==> config.mk <==
export PLATFORM = asap7
export DESIGN_NAME = pressure_ctrl_flat
export DESIGN_NICKNAME = d
export VERILOG_FILES = /design/src/rtl/pressure_ctrl_pkg.sv /design/src/rtl/pressure_ctrl_if.sv /design/src/rtl/pressure_tick.sv /design/src/rtl/pressure_ctrl.sv /design/src/flat_wrapper.sv
export SDC_FILE = /design/constraint.sdc
export NUM_CORES = 1
export LEC_CHECK = 0
export BUFFER_PORTS_ARGS = -buffer_cell BUFx2_ASAP7_75t_R
export CAP_MARGIN = 20
export CORE_MARGIN = 1
export CORE_UTILIZATION = 62
export CORNER = TC
export DETAILED_ROUTE_END_ITERATION = 8
export GPL_TIMING_DRIVEN = 1
export PLACE_DENSITY_LB_ADDON = 0.1
export SLEW_MARGIN = 20
export SYNTH_ARGS = -nofsm -noshare
export SYNTH_HDL_FRONTEND = slang
export SYNTH_SLANG_ARGS = --single-unit
==> constraint.sdc <==
# times in ps, capacitances in fF
create_clock -name clock -period 670 [get_ports clock]
set_clock_uncertainty 20 [all_clocks]
set_input_delay 100.5 -clock clock [delete_from_list [all_inputs] [get_ports clock]]
set_output_delay 100.5 -clock clock [all_outputs]
set_load 1 [all_outputs]
==> src/rtl/pressure_ctrl_pkg.sv <==
// Shared state encoding, default parameters and sizing helper for the pressure controller.
package pressure_ctrl_pkg;

  typedef enum logic [1:0] {
    IDLE    = 2'd0,
    RAMP_UP = 2'd1,
    RAMP_DN = 2'd2
  } state_t;

  localparam int DEF_WIDTH  = 8;
  localparam int DEF_P_LOW  = 0;
  localparam int DEF_P_HIGH = 200;
  localparam int DEF_STEP   = 10;
  localparam int DEF_DIV    = 2;

  // A divide-by-1 counter still needs one bit to hold its single value.
  function automatic int cnt_width(input int div);
    return (div > 1) ? $clog2(div) : 1;
  endfunction

endpackage

==> src/rtl/pressure_ctrl_if.sv <==
// Control requests in, registered chamber status out; master drives requests, slave is the controller.
interface pressure_ctrl_if
  import pressure_ctrl_pkg::*;
#(
  parameter int WIDTH = DEF_WIDTH
);
  logic             startPressurization;
  logic             startDepressurization;
  logic             abort;
  logic [WIDTH-1:0] pressure;
  logic             busy;
  logic             atHigh;
  logic             atLow;
  logic             done;
  logic             conflict;

  modport master (
    output startPressurization, startDepressurization, abort,
    input  pressure, busy, atHigh, atLow, done, conflict
  );

  modport slave (
    input  startPressurization, startDepressurization, abort,
    output pressure, busy, atHigh, atLow, done, conflict
  );
endinterface

==> src/rtl/pressure_tick.sv <==
// Ramp step divider: tick is high on every DIV-th cycle after clear drops; held quiet while clear is high.
// No latency beyond the registered count; no backpressure.
module pressure_tick
  import pressure_ctrl_pkg::*;
#(
  parameter int DIV = DEF_DIV
) (
  input  logic clock,
  input  logic reset,
  input  logic clear,
  output logic tick
);
  localparam int            CW   = cnt_width(DIV);
  localparam logic [CW-1:0] LAST = CW'(DIV - 1);

  logic [CW-1:0] cnt;

  always_ff @(posedge clock) begin
    if (!reset || clear) begin
      cnt <= '0;
    end else if (cnt == LAST) begin
      cnt <= '0;
    end else begin
      cnt <= cnt + 1'b1;
    end
  end

  assign tick = (cnt == LAST) && !clear;

endmodule

==> src/rtl/pressure_ctrl.sv <==
// Chamber pressure ramp controller: steps pressure toward P_HIGH/P_LOW every DIV cycles on request.
// All outputs registered, one-cycle latency from a sampled request; no backpressure, abort wins over a due step.
module pressure_ctrl
  import pressure_ctrl_pkg::*;
#(
  parameter int WIDTH  = DEF_WIDTH,
  parameter int P_LOW  = DEF_P_LOW,
  parameter int P_HIGH = DEF_P_HIGH,
  parameter int STEP   = DEF_STEP,
  parameter int DIV    = DEF_DIV
) (
  input  logic           clock,
  input  logic           reset,
  pressure_ctrl_if.slave bus
);
  localparam logic [WIDTH-1:0] PL     = WIDTH'(P_LOW);
  localparam logic [WIDTH-1:0] PH     = WIDTH'(P_HIGH);
  localparam logic [WIDTH-1:0] ST     = WIDTH'(STEP);
  localparam logic [WIDTH:0]   PH_X   = (WIDTH+1)'(P_HIGH);
  localparam logic [WIDTH:0]   DN_MIN = (WIDTH+1)'(P_LOW + STEP);

  state_t           state;
  logic             tick;
  logic             sp_q;
  logic             sd_q;
  logic [WIDTH:0]   up_sum;
  logic [WIDTH-1:0] up_val;
  logic [WIDTH-1:0] dn_val;

  assign up_sum = {1'b0, bus.pressure} + {1'b0, ST};
  assign up_val = (up_sum >= PH_X) ? PH : up_sum[WIDTH-1:0];
  assign dn_val = ({1'b0, bus.pressure} >= DN_MIN) ? (bus.pressure - ST) : PL;

  pressure_tick #(.DIV(DIV)) u_tick (
    .clock (clock),
    .reset (reset),
    .clear (state == IDLE),
    .tick  (tick)
  );

  // A start toward a bound already held acknowledges with done once per request
  // assertion, so a level held past the end of a ramp does not stream done pulses.
  always_ff @(posedge clock) begin
    if (!reset) begin
      state        <= IDLE;
      bus.pressure <= PH;
      bus.atHigh   <= 1'b1;
      bus.atLow    <= 1'b0;
      bus.busy     <= 1'b0;
      bus.done     <= 1'b0;
      bus.conflict <= 1'b0;
      sp_q         <= 1'b0;
      sd_q         <= 1'b0;
    end else begin
      bus.done     <= 1'b0;
      bus.conflict <= 1'b0;
      sp_q         <= bus.startPressurization;
      sd_q         <= bus.startDepressurization;
      case (state)
        IDLE: begin
          if (bus.startPressurization && bus.startDepressurization) begin
            bus.conflict <= 1'b1;
          end else if (bus.startPressurization) begin
            if (bus.atHigh) begin
              if (!sp_q) bus.done <= 1'b1;
            end else begin
              state    <= RAMP_UP;
              bus.busy <= 1'b1;
            end
          end else if (bus.startDepressurization) begin
            if (bus.atLow) begin
              if (!sd_q) bus.done <= 1'b1;
            end else begin
              state    <= RAMP_DN;
              bus.busy <= 1'b1;
            end
          end
        end
        RAMP_UP: begin
          if (bus.abort) begin
            state    <= IDLE;
            bus.busy <= 1'b0;
          end else if (tick) begin
            bus.pressure <= up_val;
            bus.atHigh   <= (up_val == PH);
            bus.atLow    <= 1'b0;
            if (up_val == PH) begin
              state    <= IDLE;
              bus.busy <= 1'b0;
              bus.done <= 1'b1;
            end
          end
        end
        RAMP_DN: begin
          if (bus.abort) begin
            state    <= IDLE;
            bus.busy <= 1'b0;
          end else if (tick) begin
            bus.pressure <= dn_val;
            bus.atHigh   <= 1'b0;
            bus.atLow    <= (dn_val == PL);
            if (dn_val == PL) begin
              state    <= IDLE;
              bus.busy <= 1'b0;
              bus.done <= 1'b1;
            end
          end
        end
        default: begin
          state    <= IDLE;
          bus.busy <= 1'b0;
        end
      endcase
    end
  end

endmodule

==> src/flat_wrapper.sv <==
// flat-port wrapper written by rule: the top's interface ports become plain ports
module pressure_ctrl_flat import pressure_ctrl_pkg::*;
#(
  parameter int WIDTH  = DEF_WIDTH,
  parameter int P_LOW  = DEF_P_LOW,
  parameter int P_HIGH = DEF_P_HIGH,
  parameter int STEP   = DEF_STEP,
  parameter int DIV    = DEF_DIV
)
  (clock, reset, bus_startPressurization, bus_startDepressurization, bus_abort, bus_pressure, bus_busy, bus_atHigh, bus_atLow, bus_done, bus_conflict);
  pressure_ctrl_if #(.WIDTH(WIDTH)) bus_i ();
  input  logic clock;
  input  logic reset;
  input wire logic [$bits(bus_i.startPressurization)-1:0] bus_startPressurization;
  input wire logic [$bits(bus_i.startDepressurization)-1:0] bus_startDepressurization;
  input wire logic [$bits(bus_i.abort)-1:0] bus_abort;
  output wire logic [$bits(bus_i.pressure)-1:0] bus_pressure;
  output wire logic [$bits(bus_i.busy)-1:0] bus_busy;
  output wire logic [$bits(bus_i.atHigh)-1:0] bus_atHigh;
  output wire logic [$bits(bus_i.atLow)-1:0] bus_atLow;
  output wire logic [$bits(bus_i.done)-1:0] bus_done;
  output wire logic [$bits(bus_i.conflict)-1:0] bus_conflict;
  assign bus_i.startPressurization = bus_startPressurization;
  assign bus_i.startDepressurization = bus_startDepressurization;
  assign bus_i.abort = bus_abort;
  assign bus_pressure = bus_i.pressure;
  assign bus_busy = bus_i.busy;
  assign bus_atHigh = bus_i.atHigh;
  assign bus_atLow = bus_i.atLow;
  assign bus_done = bus_i.done;
  assign bus_conflict = bus_i.conflict;
  pressure_ctrl #(.WIDTH(WIDTH), .P_LOW(P_LOW), .P_HIGH(P_HIGH), .STEP(STEP), .DIV(DIV)) u_core (.clock(clock), .reset(reset), .bus(bus_i));
endmodule
==> impl_metrics.tcl, run 1 <==
set metrics [dict create \
    whs_path_depth 2 \
    grt_pass1_wl_um 543 \
    crit_chain "INVx1 > BUFx2" \
    worst_hold_startpoint "u_core.bus.busy" \
    tns_ps 0 \
    r2r_slack_ps 360 \
    worstPathArrival_ps 197 \
    cts_resized 0 \
    floorplan.initialDensity_pct 65.7 \
    gp_congestion 0.514 \
    clkTransAtPathRegs_ps 33 \
    setup_viol 0 \
    worst_pin_slew_ps 101 \
    die_x_um 7.36 \
    hpwl_um 250 \
    grt_pass1_vias 1251 \
    clk_path_buf_depth 2 \
    drc 0 \
    cp-end-kind "output pin" \
    htree_levels 1 \
    core_region_area_um2 27.1 \
    finalMaxSlewViolations 0 \
    synth-seq-cells 18 \
    status "finished clean" \
    tritoncts "built" \
    cts_sinks 18 \
    cts_setup_buffers 0 \
    drtPass1Iterations 3 \
    max_freq_ghz 3.15 \
    ys_warn_count 1 \
    critical_path.max_fanout 9 \
    diodes 0 \
    grt_usage_pct 7.90 \
    worst_setup_path_start_kind "register" \
    cts_hold_buf 0 \
    syn_area_um2 17.8 \
    grt.overflow.total 0 \
    hold_class "reg -> reg" \
    fin_hold_ws_ps 50.5 \
    cts-root-buf "BUFx2" \
    slowest_stage "DFFHQNx1" \
    layout_min_cycle_time_ps 317 \
    required_ps 550 \
    die_area_um2 54.2 \
    io_buffers 17 \
    crit_path_max_incr_delay_ps 87 \
    hold_viol 0 \
    area_delta_synth_final_pct 10.4 \
    grt_max_degree 14 \
    routed_wl_um 327 \
    synth_cells 150 \
    drtIter0Drc 27 \
    viasPerCell 6.76 \
    fin_crit_sh_pct 47.3 \
    rsz0062_at_grt "no" \
    powerDensity_mw_per_mm2 3190 \
    via_count 1351 \
    p_leak_nw 19.1 \
    antenna_left 0 \
    rr_endpoint "u_core.bus.pressure[5]" \
    routedWlPerCell_um 1.64 \
    chipHeight_um 7.36 \
    syn_avg_cell_area_um2 0.119 \
    final_cell_mix "INVx1, BUFx2, DFFHQNx1, OA21x2" \
    reg2reg_depth 5 \
    critical_path.top_delay_family "flip-flops" \
    clk_latency_ps 46 \
    nets 168 \
    peakVddDrop_mv 1.81 \
    drive_gt1_share_pct 36.4 \
    maxCapViolations 0 \
    io_pins 18 \
    cp.buffers_inverters 2 \
    reg2reg_from "u_core.state[1]" \
    ys_types 27 \
    maxSlewHeadroom_pct 68.5 \
    critPathKind "reg -> out" \
    hold_end "u_core.bus.busy" \
    seq_area_frac_synth_pct 29.4 \
    syn-num-nets 155 \
    numCtsBuffers 3 \
    num_rows 19 \
]
report_power, final:
part	leakage, nW	switching (mW)	total [mW]	internal, mW
clock	0.341	0.0104	0.0178	0.00735
sequential	3.96	0.00167	0.0347	0.0330
combinational	14.8	0.00529	0.0104	0.00508
worst min-delay path, cell delays in order, from the launching register on:
cell and delay, ps:
DFFHQNx1 57, AOI21x1 10, OA21x2 23
cells by family after synthesis:
logic type | share of synthesized area, %
buf+inv | 9.57
simple gates | 31.0
compound gates | 26.3
flops | 29.4
xor+xnor | 3.68
metrics by stage:
| step | std cells | util [%] | power (mW) | setup slack (ps) | cell area, um2 |
|---|---|---|---|---|---|
| final | 200 | 72.5 | 0.0628 | 353 | 19.7 |
| after global routing | 200 | 72.5 | 0.0642 | 345 | 19.7 |
| after CTS | 200 | 72.5 | 0.0630 | 354 | 19.7 |
| after detailed placement | 196 | 71.3 | 0.0464 | 365 | 19.3 |
| after global placement | 196 | 71.3 | 0.0463 | 373 | 19.3 |
| after floorplan | 150 | - | 0.0445 | 401 | 17.8 |
cell type report:
class / count / area (um2)
clock buffer: 4 / 0.335
timing repair buffer: 17 / 1.24
tap: 38 / 1.11
multi-input combinational: 103 / 10.9
sequential: 18 / 5.25
fill: 155 / 7.46
inverter: 20 / 0.875
registers in the layout, summed over array words and instances, names as in the netlist:
name / flops
u_core.bus.atHigh: 1
u_core.bus.atLow: 1
u_core.bus.busy: 1
u_core.bus.conflict: 1
u_core.bus.done: 1
u_core.bus.pressure: 8
u_core.sd_q: 1
u_core.sp_q: 1
u_core.state: 2
u_core.u_tick.cnt: 1
Yosys cell counts:
master / instances / share of area [%]
INVx1: 20 / 4.9
DFFHQNx1: 18 / 29
OA21x2: 13 / 7.4
AND3x1: 11 / 5.4
OR3x1: 11 / 5.4
AND2x2: 9 / 4.4
AND4x1: 8 / 4.6
NAND2x1: 8 / 3.9
OA211x2: 8 / 5.2
OR4x1: 6 / 3.4
AOI21x1: 5 / 3.3
BUFx2: 5 / 2.0
AO21x1: 4 / 2.0
OAI21x1: 4 / 2.6
XNOR2x2: 3 / 2.7
BUFx3: 2 / 0.98
BUFx6f: 2 / 1.6
NOR2x1: 2 / 0.98
NOR3x1: 2 / 1.8
OA31x2: 2 / 2.5
AO221x1: 1 / 0.82
AO22x1: 1 / 0.74
AOI211x1: 1 / 0.98
OA33x2: 1 / 0.82
OR2x2: 1 / 0.49
OR3x2: 1 / 0.57
XNOR2x1: 1 / 0.98
how the worst max path moves through the flow:
stage	startpoint	end	slack, ps	depth (start not counted)
after floorplan	u_core.bus.pressure[2]	u_core.bus.pressure[5]	401	6
after global placement	u_core.state[1]	u_core.bus.pressure[5]	373	5
after detailed placement	u_core.state[1]	u_core.bus.pressure[5]	365	5
after CTS	u_core.bus.pressure[2]	bus_pressure[2]	354	2
after global routing	u_core.bus.pressure[2]	bus_pressure[2]	345	2
final	u_core.bus.pressure[2]	bus_pressure[2]	353	2
per-layer routing:
layer	global-route usage (%)	vias to the layer above	routed length, um
M7	0	-	0
M6	0	0	0
M5	2.14	0	9
M4	2.09	10	29
M3	16.3	75	169
M2	17.7	713	119
M1	-	553	-
(Power assumes the default switching activity.)
==> inputs of run 2 (changes only) <==
--- a/config.mk
+++ b/config.mk
@@ -8,7 +8,7 @@
 export BUFFER_PORTS_ARGS = -buffer_cell BUFx2_ASAP7_75t_R
 export CAP_MARGIN = 20
 export CORE_MARGIN = 1
-export CORE_UTILIZATION = 62
+export CORE_UTILIZATION = 52
 export CORNER = TC
 export DETAILED_ROUTE_END_ITERATION = 8
 export GPL_TIMING_DRIVEN = 1
==> constraint.sdc (replaced) <==
# times in ps, capacitances in fF
create_clock -name clock -period 275 [get_ports clock]
set_clock_uncertainty 20 [all_clocks]
set_input_delay 41.25 -clock clock [delete_from_list [all_inputs] [get_ports clock]]
set_output_delay 41.25 -clock clock [all_outputs]
set_load 1 [all_outputs]
==> impl_metrics.tcl, run 2 (synthesis gave the netlist of run 1 again) <==
set metrics [dict create \
    cp_num_cells 6 \
    r2r_slack_ps 5 \
    cp-end-kind "register" \
    viasPerCell 6.41 \
    core_region_area_um2 32.8 \
    grt_usage_pct 7.30 \
    reg2reg_depth 6 \
    setup_viol 0 \
    routedWlPerCell_um 1.55 \
    finalMaxSlewViolations 0 \
    maxSlewHeadroom_pct 74.7 \
    grt.overflow.total 0 \
    worst_hold_startpoint "bus_abort" \
    critical_path.top_delay_family "compound AO/OA/AOI/OAI gates" \
    final_cell_mix "BUFx2, INVx1, BUFx3, DFFHQNx1, OA21x2" \
    worst_setup_path_start_kind "register" \
    drc 0 \
    critical_path.max_fanout 4 \
    peakVddDrop_mv 5.27 \
    total_power_mw 0.149 \
    powerDensity_mw_per_mm2 6790 \
    layout_setup_ws_ps 4.65 \
    num_rows 21 \
    max_freq_ghz 3.70 \
    drtPass1Iterations 4 \
    final_common_cell "BUFx2" \
    io_buffers 17 \
    slowest_stage "DFFHQNx1" \
    clk_path_buf_depth 2 \
    via_count 1454 \
    floorplan.initialDensity_pct 54.4 \
    layout_min_cycle_time_ps 270 \
    hold_end "u_core.state[1]" \
    critPathKind "reg -> reg" \
    die_x_um 7.86 \
    tns_ps 0 \
    routed_wl_um 351 \
    drive_gt1_share_pct 45.4 \
    cts-root-buf "BUFx2" \
    whs_path_depth 3 \
    nets 192 \
    largest_reg_flops 8 \
    grt_max_degree 14 \
    largest_registers "u_core.bus.pressure: 8 flops, u_core.state: 2 flops" \
    gp_congestion 0.489 \
    diodes 0 \
    drtIter0Drc 53 \
    worstPathArrival_ps 297 \
    fin_crit_sh_pct 98.3 \
    io_pins 18 \
    clkTransAtPathRegs_ps 30 \
    largest-register "u_core.bus.pressure" \
    worst_pin_slew_ps 81.0 \
    antenna_left 0 \
    dpl_worst_slack_ps 4.45 \
    cts_sinks 18 \
    p_leak_nw 23.8 \
    area_delta_synth_final_pct 23.3 \
    grt_pass1_wl_um 580 \
    required_ps 302 \
    tritoncts "built" \
    grt_pass1_vias 1355 \
    hpwl_um 274 \
    cp.buffers_inverters 1 \
    crit_path_max_incr_delay_ps 71 \
    maxCapViolations 0 \
    chipHeight_um 7.86 \
    hold_class "in -> reg" \
    numCtsBuffers 3 \
    rr_endpoint "u_core.state[0]" \
    reg2reg_from "u_core.state[1]" \
    htree_levels 1 \
    hold_viol 0 \
    clk_latency_ps 44 \
    status "finished clean" \
    die_area_um2 61.7 \
    crit_chain "BUFx3 > AOI21x1 > OA211x2 > OA33x2 > AO22x1 > AND2x2" \
]
[run 2: what timing repair did]
action	CTS	global route
resized for setup	0	2
endpoints found under the hold margin	2	1
endpoints found under the setup margin	0	3
setup buffers	0	3
hold buffers	2	1
[run 2: worst max path at each step]
stage                                start                endpoint  slack (ps)
detailed placement         u_core.state[1]         u_core.bus.busy           4
floorplan           u_core.bus.pressure[2]  u_core.bus.pressure[5]           6
global placement           u_core.state[1]  u_core.bus.pressure[5]           6
finish                     u_core.state[1]         u_core.state[0]           5
global route               u_core.state[1]         u_core.state[0]        -0.8
CTS                        u_core.state[1]  u_core.bus.pressure[5]           3
[run 2: tightest hold or removal path, delay by kind of cell]
family          cells  cell delay, ps
compound gates      1              11
buf+inv             1              21
simple gates        1              19
[run 2: final cells by class]
cell class,instances,area (um2)
timing repair buffer,41,3.47
sequential,18,5.26
multi-input combinational,103,10.9
clock buffer,3,0.219
fill,194,10.8
tap,42,1.22
inverter,20,0.875
[run 2: per-stage QoR]
stage	cells	area (um2)	hold WS, ps	utilization, %
after CTS	223	21.5	0.805	65.7
after detailed placement	218	21.2	51.6	64.6
after global placement	218	21.2	50.8	64.6
after floorplan	150	17.8	28.1	-
after global routing	227	22.0	13.8	67.1
final	227	22.0	12.6	67.1
[run 2: power breakdown]
| part | leakage [nW] | switching (mW) | internal [mW] |
|---|---|---|---|
| combinational | 19.6 | 0.0159 | 0.0165 |
| sequential | 4.01 | 0.00237 | 0.0804 |
| clock | 0.205 | 0.0227 | 0.0114 |
[run 2: layer usage]
| layer | wire length (um) | up-vias | share of wire [%] | GRT usage [%] |
|---|---|---|---|---|
| M2 | 131 | 766 | 37 | 15.4 |
| M7 | 0 | - | 0 | 0 |
| M3 | 180 | 81 | 51 | 16.0 |
| M4 | 34 | 8 | 9.7 | 2.08 |
| M6 | 0 | 0 | 0 | 0 |
| M1 | - | 599 | - | - |
| M5 | 5 | 0 | 1.4 | 1.80 |
==> inputs of run 3 (changes only) <==
--- a/config.mk
+++ b/config.mk
@@ -8,10 +8,11 @@
 export BUFFER_PORTS_ARGS = -buffer_cell BUFx2_ASAP7_75t_R
 export CAP_MARGIN = 20
 export CORE_MARGIN = 1
-export CORE_UTILIZATION = 52
+export CORE_UTILIZATION = 62
 export CORNER = TC
 export DETAILED_ROUTE_END_ITERATION = 8
 export GPL_TIMING_DRIVEN = 1
+export MAX_ROUTING_LAYER = M5
 export PLACE_DENSITY_LB_ADDON = 0.1
 export SLEW_MARGIN = 20
 export SYNTH_ARGS = -nofsm -noshare
==> constraint.sdc (replaced) <==
# times in ps, capacitances in fF
create_clock -name clock -period 340 [get_ports clock]
set_clock_uncertainty 20 [all_clocks]
set_input_delay 51 -clock clock [delete_from_list [all_inputs] [get_ports clock]]
set_output_delay 51 -clock clock [all_outputs]
set_load 1 [all_outputs]
==> impl_metrics.tcl, run 3 (synthesis gave the netlist of run 1 again) <==
set metrics [dict create \
    chipHeight_um 7.36 \
    tritoncts "built" \
    critical_path.max_fanout 12 \
    peakVddDrop_mv 3.40 \
    cts_hold_buf 0 \
    htree_levels 1 \
    finalMaxSlewViolations 0 \
    diodes 0 \
    setup_viol 0 \
    die_x_um 7.36 \
    placed_cell_area_um2 19.6 \
    largest-register "u_core.bus.pressure" \
    hold_viol 0 \
    grt_pass1_wl_um 551 \
    clk_latency_ps 47 \
    floorplan.initialDensity_pct 65.7 \
    required_ps 355 \
    tns_ps 0 \
    hpwl_um 254 \
    core_region_area_um2 27.1 \
    gp_congestion 0.545 \
    maxCapViolations 0 \
    grt_usage_pct 10.6 \
    routed_wl_um 335 \
    rsz0062_at_grt "no" \
    numCtsBuffers 3 \
    status "finished clean" \
    max_freq_ghz 3.29 \
    cts_setup_buffers 0 \
    cts-root-buf "BUFx2" \
    cts_resized 0 \
    grt.overflow.total 0 \
    largest_registers "u_core.bus.pressure: 8 flops, u_core.state: 2 flops" \
    fin_crit_sh_pct 89.3 \
    via_count 1391 \
    antenna_left 0 \
    clk_path_buf_depth 2 \
    die_area_um2 54.2 \
    critPathKind "reg -> reg" \
    worstPathArrival_ps 318 \
    cp-end-kind "register" \
    worst_pin_slew_ps 98.0 \
    drtIter0Drc 39 \
    drtPass1Iterations 2 \
    clkTransAtPathRegs_ps 35 \
    cts_sinks 18 \
    io_pins 18 \
    p_leak_nw 19.6 \
    worst_setup_path_start_kind "register" \
    area_delta_synth_final_pct 11.9 \
    io_buffers 17 \
    hold_class "in -> reg" \
    layout_min_cycle_time_ps 304 \
    final_cell_mix "INVx1, BUFx2, DFFHQNx1, OA21x2" \
    maxSlewHeadroom_pct 69.4 \
    nets 171 \
    largest_reg_flops 8 \
    viasPerCell 6.85 \
    powerDensity_mw_per_mm2 6230 \
    grt_max_degree 14 \
    drive_gt1_share_pct 37.6 \
    routedWlPerCell_um 1.65 \
    drc 0 \
    design_area_um2 19.9 \
    grt_pass1_vias 1262 \
    num_rows 19 \
]
==> run 3: changes by cell type in the layout (fill, tap and decap cells not counted) <==
cell / change
DFFHQNx2: -1
BUFx4f: +1
BUFx2: -3
NAND2x1: +1
BUFx3: -15
DFFHQNx1: +1
BUFx6f: -3
NAND2x2: -1
==> run 3: worst paths after layout <==
path                                   from                endpoint  slack, ps  cells past startpoint
setup / recovery            u_core.state[0]  u_core.bus.pressure[2]         36                      5
hold / removal    bus_startDepressurization             u_core.sd_q          6                      2
setup reg to reg            u_core.state[0]  u_core.bus.pressure[2]         36                      5
hold reg to reg           u_core.u_tick.cnt       u_core.u_tick.cnt         51                      1
==> run 3: worst max-delay path, stage by stage (launching register included) <==
cell	delay, ps
DFFHQNx1	94
XNOR2x1	40
NOR3x1	45
AND4x1	42
OA21x2	23
OA31x2	25
==> run 3: final cells by class <==
| class | instances | area (um2) |
|---|---|---|
| inverters | 20 | 0.875 |
| clock buffers | 4 | 0.335 |
| fillers | 151 | 7.20 |
| multi-input cells | 103 | 10.9 |
| well taps | 38 | 1.11 |
| flip-flops and latches | 18 | 5.25 |
| repair buffers | 20 | 1.50 |
==> run 3: layer usage <==
metal / share of wire, % / GRT usage, % / routed length (um) / up-vias
M1: - / - / - / 559
M4: 9.3 / 2.50 / 31 / 10
M2: 36 / 17.6 / 120 / 732
M3: 52 / 17.2 / 175 / 90
M6: 0 / - / 0 / 0
M5: 2.1 / 2.06 / 7 / 0
M7: 0 / - / 0 / -
==> run 3: stage by stage <==
step | power [mW] | util (%) | hold WS, ps | setup slack, ps | instances
final | 0.124 | 73.5 | 5.68 | 36.3 | 203
after global routing | 0.127 | 73.5 | 3.74 | 30.9 | 203
after CTS | 0.124 | 73.5 | 5.70 | 39.4 | 203
after detailed placement | 0.0918 | 72.2 | 50.8 | 41.3 | 199
after global placement | 0.0916 | 72.2 | 50.9 | 47.0 | 199
after floorplan | 0.0878 | - | 37.9 | 71.0 | 150
==> run 3: report_power, final <==
part / switching [mW] / internal [mW] / total, mW
clock network: 0.0206 / 0.0145 / 0.0351
registers: 0.00303 / 0.0650 / 0.0680
logic: 0.0108 / 0.0103 / 0.0211
